File: config.mk
export PLATFORM = ihp-sg13g2
export DESIGN_NAME = ram_stream_reader
export DESIGN_NICKNAME = d
export VERILOG_FILES = /design/src/rtl/ram_rd_pkg.sv /design/src/rtl/ram_stream_reader.sv
export SDC_FILE = /design/constraint.sdc
export NUM_CORES = 1
export LEC_CHECK = 0
export ABC_AREA = 0
export BUFFER_PORTS_ARGS = -buffer_cell sg13g2_buf_2
export CAP_MARGIN = 0
export CORE_UTILIZATION = 35
export DETAILED_ROUTE_END_ITERATION = 7
export PLACE_DENSITY = 0.66
export SLEW_MARGIN = 20
export SYNTH_ARGS = -nofsm -noshare
export SYNTH_HDL_FRONTEND = slang
export SYNTH_SLANG_ARGS = --single-unit
File: constraint.sdc
create_clock -name clk -period 1.2 [get_ports clk]
set_input_delay 0.12 -clock clk [delete_from_list [all_inputs] [get_ports clk]]
set_output_delay 0.12 -clock clk [all_outputs]
set_load 0.02 [all_outputs]
File: src/rtl/ram_rd_pkg.sv
// Shared types and default widths for the RAM burst stream reader.
package ram_rd_pkg;

    localparam int DEF_ADDR_W = 8;
    localparam int DEF_DATA_W = 8;

    typedef enum logic [1:0] {
        IDLE   = 2'd0,
        LOAD   = 2'd1,
        STREAM = 2'd2,
        DONE   = 2'd3
    } state_t;

endpackage

File: src/rtl/ram_stream_reader.sv
// Reads a burst of words from a combinational-read RAM and presents them on a valid/ready stream.
// Define RD_CHECKSUM_EN to build the per-burst byte-sum accumulator; otherwise checksum is tied to 0.
//
// state  | meaning
// IDLE   | waiting for start; base/len sampled here
// LOAD   | first RAM word captured into out_data
// STREAM | presenting words; advance on each out_valid & out_ready
// DONE   | one-cycle done pulse, then back to IDLE
module ram_stream_reader
    import ram_rd_pkg::*;
#(
    parameter int ADDR_W = DEF_ADDR_W,
    parameter int DATA_W = DEF_DATA_W
) (
    input  logic              clk,
    input  logic              rst_n,
    input  logic              start,
    input  logic [ADDR_W-1:0] base,
    input  logic [ADDR_W-1:0] len,
    output logic [ADDR_W-1:0] adress,
    input  logic [DATA_W-1:0] Q,
    output logic [DATA_W-1:0] out_data,
    output logic              out_valid,
    input  logic              out_ready,
    output logic              busy,
    output logic              done,
    output logic [DATA_W-1:0] checksum
);

    localparam logic [ADDR_W:0] REM_ONE  = {{ADDR_W{1'b0}}, 1'b1};
    localparam logic [ADDR_W:0] REM_FULL = {1'b1, {ADDR_W{1'b0}}};

    state_t          state;
    state_t          state_nxt;
    logic [ADDR_W:0] remaining;
    logic            xfer;

    assign xfer = out_valid & out_ready;

    always_ff @(posedge clk) begin
        if (!rst_n) begin
            state <= IDLE;
        end else begin
            state <= state_nxt;
        end
    end

    always_comb begin
        state_nxt = state;
        busy      = 1'b1;
        done      = 1'b0;
        case (state)
            IDLE: begin
                busy = 1'b0;
                if (start) begin
                    state_nxt = LOAD;
                end
            end
            LOAD: begin
                state_nxt = STREAM;
            end
            STREAM: begin
                if (xfer && (remaining == REM_ONE)) begin
                    state_nxt = DONE;
                end
            end
            DONE: begin
                done      = 1'b1;
                state_nxt = IDLE;
            end
            default: begin
                state_nxt = IDLE;
            end
        endcase
    end

    // remaining counts words still to be transferred, including the one on out_data
    always_ff @(posedge clk) begin
        if (!rst_n) begin
            adress    <= '0;
            out_data  <= '0;
            out_valid <= 1'b0;
            remaining <= '0;
        end else begin
            case (state)
                IDLE: begin
                    if (start) begin
                        adress    <= base;
                        remaining <= (len == '0) ? REM_FULL : {1'b0, len};
                    end
                end
                LOAD: begin
                    out_data  <= Q;
                    out_valid <= 1'b1;
                    adress    <= adress + 1'b1;
                end
                STREAM: begin
                    if (xfer) begin
                        if (remaining > REM_ONE) begin
                            out_data  <= Q;
                            adress    <= adress + 1'b1;
                            remaining <= remaining - 1'b1;
                        end else begin
                            out_valid <= 1'b0;
                            remaining <= '0;
                        end
                    end
                end
                default: begin
                end
            endcase
        end
    end

`ifdef RD_CHECKSUM_EN
    logic [DATA_W-1:0] csum;

    always_ff @(posedge clk) begin
        if (!rst_n) begin
            csum <= '0;
        end else if ((state == IDLE) && start) begin
            csum <= '0;
        end else if ((state == STREAM) && xfer) begin
            csum <= csum + out_data;
        end
    end

    assign checksum = csum;
`else
    assign checksum = '0;
`endif

endmodule
==> results of run 1 <==
[final cells by class]
| type | instances | area [µm²] | share of cell area, % |
|---|---|---|---|
| Clock buffer | 5 | 72.6 | 1.78 |
| Tie cell | 36 | 261 | 6.40 |
| Sequential cell | 28 | 1380 | 33.8 |
| Multi-Input combinational cell | 168 | 1630 | 40.1 |
| Timing Repair Buffer | 76 | 675 | 16.5 |
| Inverter | 10 | 56.2 | 1.38 |
[kinds of logic (layout without fill, tap and decap cells)]
logic type | Yosys count | count (layout) | share of synthesized area (%)
AO/OA/AOI/OAI | 72 | 72 | 22.4
flip-flops | 28 | 28 | 42.5
buffers and inverters | 28 | 91 | 7.08
AND/OR/NAND/NOR | 95 | 95 | 27.2
XOR/XNOR | 1 | 1 | 0.449
other | 2 | 36 | 0.449
[through the flow]
stage / power (mW) / area [µm²] / instances / setup TNS, ns / hold slack [ns]
after detailed placement: 2.16 / 3950 / 314 / 0 / 0.288
after CTS: 2.52 / 4020 / 319 / 0 / 0.0901
after global routing: 2.66 / 4080 / 323 / -0.0675 / 0.0790
after global placement: 2.15 / 3950 / 314 / 0 / 0.283
after floorplan: 1.92 / 3480 / 260 / 0 / 0.232
final: 2.52 / 4080 / 323 / 0 / 0.0985
[worst max-delay path by stage]
stage / startpoint / to / slack (ns) / cells past startpoint
6_report: remaining[8] / adress[7] / 0.07 / 6
5_1_grt: remaining[7] / adress[7] / -0.04 / 6
4_1_cts: remaining[8] / adress[7] / 0.02 / 6
3_5_place_dp: remaining[5] / adress[7] / 0.04 / 6
3_3_place_gp: remaining[8] / adress[7] / 0.05 / 6
2_1_floorplan: remaining[1] / out_data[0] / 0.16 / 6
[power by group through the flow]
stage,Sequential [mW],Clock (mW),Combinational [mW]
floorplan,1.52,0,0.404
global placement,1.49,0,0.655
detailed placement,1.49,0,0.662
CTS,1.47,0.382,0.665
global route,1.49,0.411,0.755
finish,1.48,0.358,0.680
[registers in the layout, summed over array words and instances, names as in the netlist]
name and flops:
out_data 8, adress 8, state 2, out_valid 1, remaining 9
[tightest hold or removal path, delay by kind of cell]
family          cells  cell delay, ns
buf+inv             1            0.06
simple gates        1            0.03
compound gates      1            0.05
[cells in the mapped netlist, drive strengths merged (3+ instances only)]
cell,n
a21o,6
a21oi,32
a221oi,4
a22oi,6
and2,3
and3,5
buf,18
dfrbpq,28
inv,10
nand2,25
nand2b,15
nand3,7
nor2,13
nor2b,3
nor3,10
nor4,5
o21ai,24
or2,4
[what timing repair did]
item | 4_1_cts | 5_1_grt
endpoints found under the hold margin | 0 | 0
setup buffers | 0 | 4
hold buffers | 0 | 0
resized for setup | 0 | 9
endpoints found under the setup margin | 0 | 22
[per-layer routing]
layer	part of all wire, %	track usage [%]	vias up
Metal3	42	8.30	27
Metal5	0	0	-
Metal2	56	15.0	784
Metal1	-	-	966
Metal4	1.6	0	0
==> metrics.md, run 1 <==
| Metric | Value |
|---|---|
| Synthesis Warnings | 1 |
| Synthesized area | 3230 µm² |
| Static Leak | 319 nW |
| RSZ-0062 raised after global routing | true |
| Hold EP | out_data[6] |
| Cell row count | 25 |
| First-pass GRT wire length | 11000 µm |
| Cell variety after synth | 32 |
| Pwr dens | 617 nW/µm² |
| Wire per inst | 21.6 µm |
| P_int | 1.85 mW |
| Crit Path Max Fanout | 4 |
| R2r setup slk | 0.07 ns |
| Post-route minimum period | 1.13 ns |
| Share of layout cells above drive strength 1 | 23.5% |
| CTS tree | built |
| Switching pwr | 0.664 mW |
| Syn-to-layout area delta | 26.3% |
| Synth Register Bits | 28 |
| Crit Path Class | flip-flop to flip-flop |
| Wl on Metal2 | 3910 µm |
| Placement Setup Slack | 0.0354 ns |
| CP arrival | 1.22 ns |
| Cell Chain, Critical Path | nor4_2, a21oi_2, buf_2, a221oi_1, o21ai_1, and3_1 |
| Max Cap Viol | 0 |
| Commonest cells after routing, fill and taps aside | 50 x buf_2, 28 x a21oi_1, 28 x tiehi |
| Die W | 131 µm |
| # nets final | 353 |
| Crit path max-delay family | compound AO/OA/AOI/OAI gates |
| Final setup viols | 0 |
| Vias in the first global route | 1758 |
| Gpl congestion | 0.508 |
| Crit Reg-Reg Endpoint | adress[7] |
| Final period util | 94.2% |
| Max-fanout violation count | 0 |
| Startpoint types | flip-flop |
| Die height | 131 µm |
| Status | completed |
| Max Fclk | 0.884 GHz |
| Grt ovf | 0 |
| I/O Pins | 55 |
| Initial Utilization | 35.8% |
| Sw Ratio | 26.4% |
| Tapcell Cnt | 0 |
| Clock sink total | 28 |
| Detail Route Antenna Nets | 0 |
| R2r worst-path depth | 6 |
| Crit path required time | 1.29 ns |
| Critical path's slowest cell | dfrbpq_2 |
| Combinational power share | 27.0% |
| Clock Tree Root | buf_4 |
| DP HPWL | 5590 µm |
| TritonRoute pass-1 iters | 4 |
| Final setup margin | 0.0691 ns |
| Worst slew pin tran | 0.264 ns |
| Top cell type's share of synthesized area | 42.5% |
| Hold Path Cell Cnt | 3 |
| WL Metal3 | 2970 µm |
| Drt total wl | 6990 µm |
| Clk pwr share | 14.2% |
| Fillers | 588 |
| Largest net degree at the start of global routing | 9 |
| Post-synthesis sequential area ratio | 42.5% |
| Endpoints failing hold | 0 |
| Vias per cell | 5.50 |
| Gr usage total | 5.61% |
| Routed Metal4 length | 112 µm |
| Largest stage delay on the critical path | 0.21 ns |
| Most common cell after layout, fill and taps aside | buf_2 |
| Peak supply drop | 0.00400 V |
| Via count | 1777 |
| Fin. max-slew vios | 0 |
| Synth area leader | dfrbpq_1 |
| Layout Skew | 0.00534 ns |
| Worst slew margin | 89.5% |
| Synth Area per Inst | 14.3 µm² |
| Later-pin clock latency in the skew report | 0.20 ns |
| Synthesized instance count | 226 |
| Reg-to-reg startpoint | remaining[8] |
| Drc violations | 0 |
| Synth Flop Type | dfrbpq_1 |
| Critical Path End Type | flip-flop |
| CTS Buf Count | 5 |
| Core area | 9030 µm² |
| Hold Path Class | input port to flip-flop |
| Port Buf Inserts | 46 |
| Flop pwr share | 58.8% |
| Largest cells by area after synthesis | dfrbpq_1 42%, a21oi_1 8.1%, o21ai_1 6.7% |
| CP bufs+invs | 1 |
| Longest Clk Path Bufs | 2 |
| Clock transition at path regs | 0.05 ns |
| Initial DRC count | 181 |
| Initial antenna violation count | 0 |
| Hold_sp | Q[6] |
| Final core area utilization | 45.2% |
| H-tree levels | 2 |
| DIE AREA | 17200 µm² |
| N_diodes | 0 |
Note: power is estimated with default switching activity, not from simulation.
==> run 2, diff against run 1 <==
--- a/config.mk
+++ b/config.mk
@@ -11,6 +11,7 @@
 export CORE_UTILIZATION = 35
 export DETAILED_ROUTE_END_ITERATION = 7
 export PLACE_DENSITY = 0.66
+export RECOVER_POWER = 100
 export SLEW_MARGIN = 20
 export SYNTH_ARGS = -nofsm -noshare
 export SYNTH_HDL_FRONTEND = slang
==> constraint.sdc (replaced) <==
create_clock -name clk -period 1.45 [get_ports clk]
set_input_delay 0.145 -clock clk [delete_from_list [all_inputs] [get_ports clk]]
set_output_delay 0.145 -clock clk [all_outputs]
set_load 0.02 [all_outputs]
==> metrics.md, run 2 (synthesized netlist as in run 1, its figures left out) <==
| Metric | Value |
|---|---|
| Crit. Startpoint | remaining[1] |
| Share of layout cells above drive strength 1 | 13.0% |
| DP Area | 3830 µm² |
| Biggest regs | remaining (9), adress (8), out_data (8) |
| Tapcell Cnt | 0 |
| Post-CTS Resized | 0 |
| Critical Path End Type | flip-flop |
| Core area | 9030 µm² |
| Status | completed |
| WL Metal3 | 2850 µm |
| Critical path's slowest cell | a21oi_1 |
| Crit Path Max Fanout | 7 |
| Routed Metal4 length | 118 µm |
| DP HPWL | 5410 µm |
| Final setup viols | 0 |
| Largest register FFs | 9 |
| Initial DRC count | 143 |
| Max Cap Viol | 0 |
| Pwr dens | 518 nW/µm² |
| H-tree levels | 2 |
| Final core area utilization | 42.7% |
| Vias in the first global route | 1827 |
| Port Buf Inserts | 46 |
| Die W | 131 µm |
| Max Fclk | 0.808 GHz |
| Crit path required time | 1.52 ns |
| CTS tree | built |
| CP bufs+invs | 0 |
| Clock sink total | 28 |
| First-pass GRT wire length | 10700 µm |
| Static Leak | 329 nW |
| Clock Tree Root | buf_4 |
| Cell Chain, Critical Path | nor4_2, a21oi_2, a21oi_1, or2_1, a221oi_1 |
| CTS Buf Count | 5 |
| Syn-to-layout area delta | 19.3% |
| Setup TNS | 0 ns |
| Peak supply drop | 0.00624 V |
| Hold Path Class | input port to flip-flop |
| Longest Clk Path Bufs | 2 |
| Cell row count | 25 |
| Hold_sp | Q[3] |
| Wire per inst | 21.6 µm |
| Placed cells | 303 |
| Drc violations | 0 |
| CTS Hold Bufs | 0 |
| Crit Path Class | flip-flop to flip-flop |
| Postcts setup bufs | 0 |
| Gpl congestion | 0.505 |
| Worst slew margin | 88.0% |
| TritonRoute pass-1 iters | 4 |
| Via count | 1747 |
| Register bank with the most flops | remaining |
| Hold Slack | 0.125 ns |
| Initial Utilization | 35.8% |
| Largest net degree at the start of global routing | 9 |
| Detail Route Antenna Nets | 0 |
| Clock transition at path regs | 0.05 ns |
| Crit path max-delay family | compound AO/OA/AOI/OAI gates |
| N_diodes | 0 |
| CP arrival | 1.30 ns |
| Final instance area | 3860 µm² |
| I/O Pins | 55 |
| Endpoints failing hold | 0 |
| Drt total wl | 6640 µm |
| Max-fanout violation count | 0 |
| Later-pin clock latency in the skew report | 0.20 ns |
| Worst slew pin tran | 0.301 ns |
| DR top layer | Metal5 |
| Vias per cell | 5.67 |
| RSZ-0062 raised after global routing | false |
| Fin. max-slew vios | 0 |
| Commonest cells after routing, fill and taps aside | 34 x buf_1, 31 x a21oi_1, 28 x dfrbpq_1, 28 x tiehi, 27 x buf_2 |
| Grt ovf | 0 |
| Final period util | 85.3% |
| Reg-to-reg startpoint | remaining[1] |
| Non-filler cells, final | 308 |
| # nets final | 338 |
| DIE AREA | 17200 µm² |
| Initial antenna violation count | 0 |
| Post-route minimum period | 1.24 ns |
| Startpoint types | flip-flop |
| Most common cell after layout, fill and taps aside | buf_1 |
| Gr usage total | 5.45% |
| Largest stage delay on the critical path | 0.28 ns |
| Layout Skew | 0.00161 ns |
| Wl on Metal2 | 3670 µm |
| Die height | 131 µm |
==> run 2: metal layers <==
| layer | track usage [%] | vias to the layer above |
|---|---|---|
| Metal1 | - | 936 |
| Metal5 | 0 | - |
| Metal4 | 0 | 2 |
| Metal2 | 13.9 | 775 |
| Metal3 | 8.59 | 34 |
==> run 2: cell type report <==
class	instances	area, µm²
clock buffer	5	72.6
fill	598	5170
inverter	10	56.2
multi-input combinational	168	1600
sequential	28	1370
tie	36	261
timing repair buffer	61	492
==> run 2: worst register-to-register path: stages (launching register included) <==
cell and delay, ns:
dfrbpq_1 0.24, nor4_2 0.24, a21oi_2 0.13, a21oi_1 0.28, or2_1 0.16, a221oi_1 0.06
==> run 2: final timing paths <==
check,endpoint,slack (ns),cells past startpoint
worst max register to register,adress[5],0.21,5
worst min-delay path,out_data[3],0.13,3
worst min register to register,out_data[7],0.30,2
worst max-delay path,adress[5],0.21,5
==> run 2: through the flow <==
stage                     power [mW]  worst slack, ns
after floorplan                 1.59            0.406
after global placement          1.73            0.305
after detailed placement        1.74            0.262
after CTS                       2.03            0.249
after global routing            2.11           0.0989
final                           2.00            0.213
==> run 2: power breakdown <==
part / internal (mW) / total (mW) / switching, mW
sequential: 1.16 / 1.23 / 0.0664
clock: 0.128 / 0.292 / 0.164
combinational: 0.185 / 0.477 / 0.292
total: 1.47 / 2.00 / 0.523
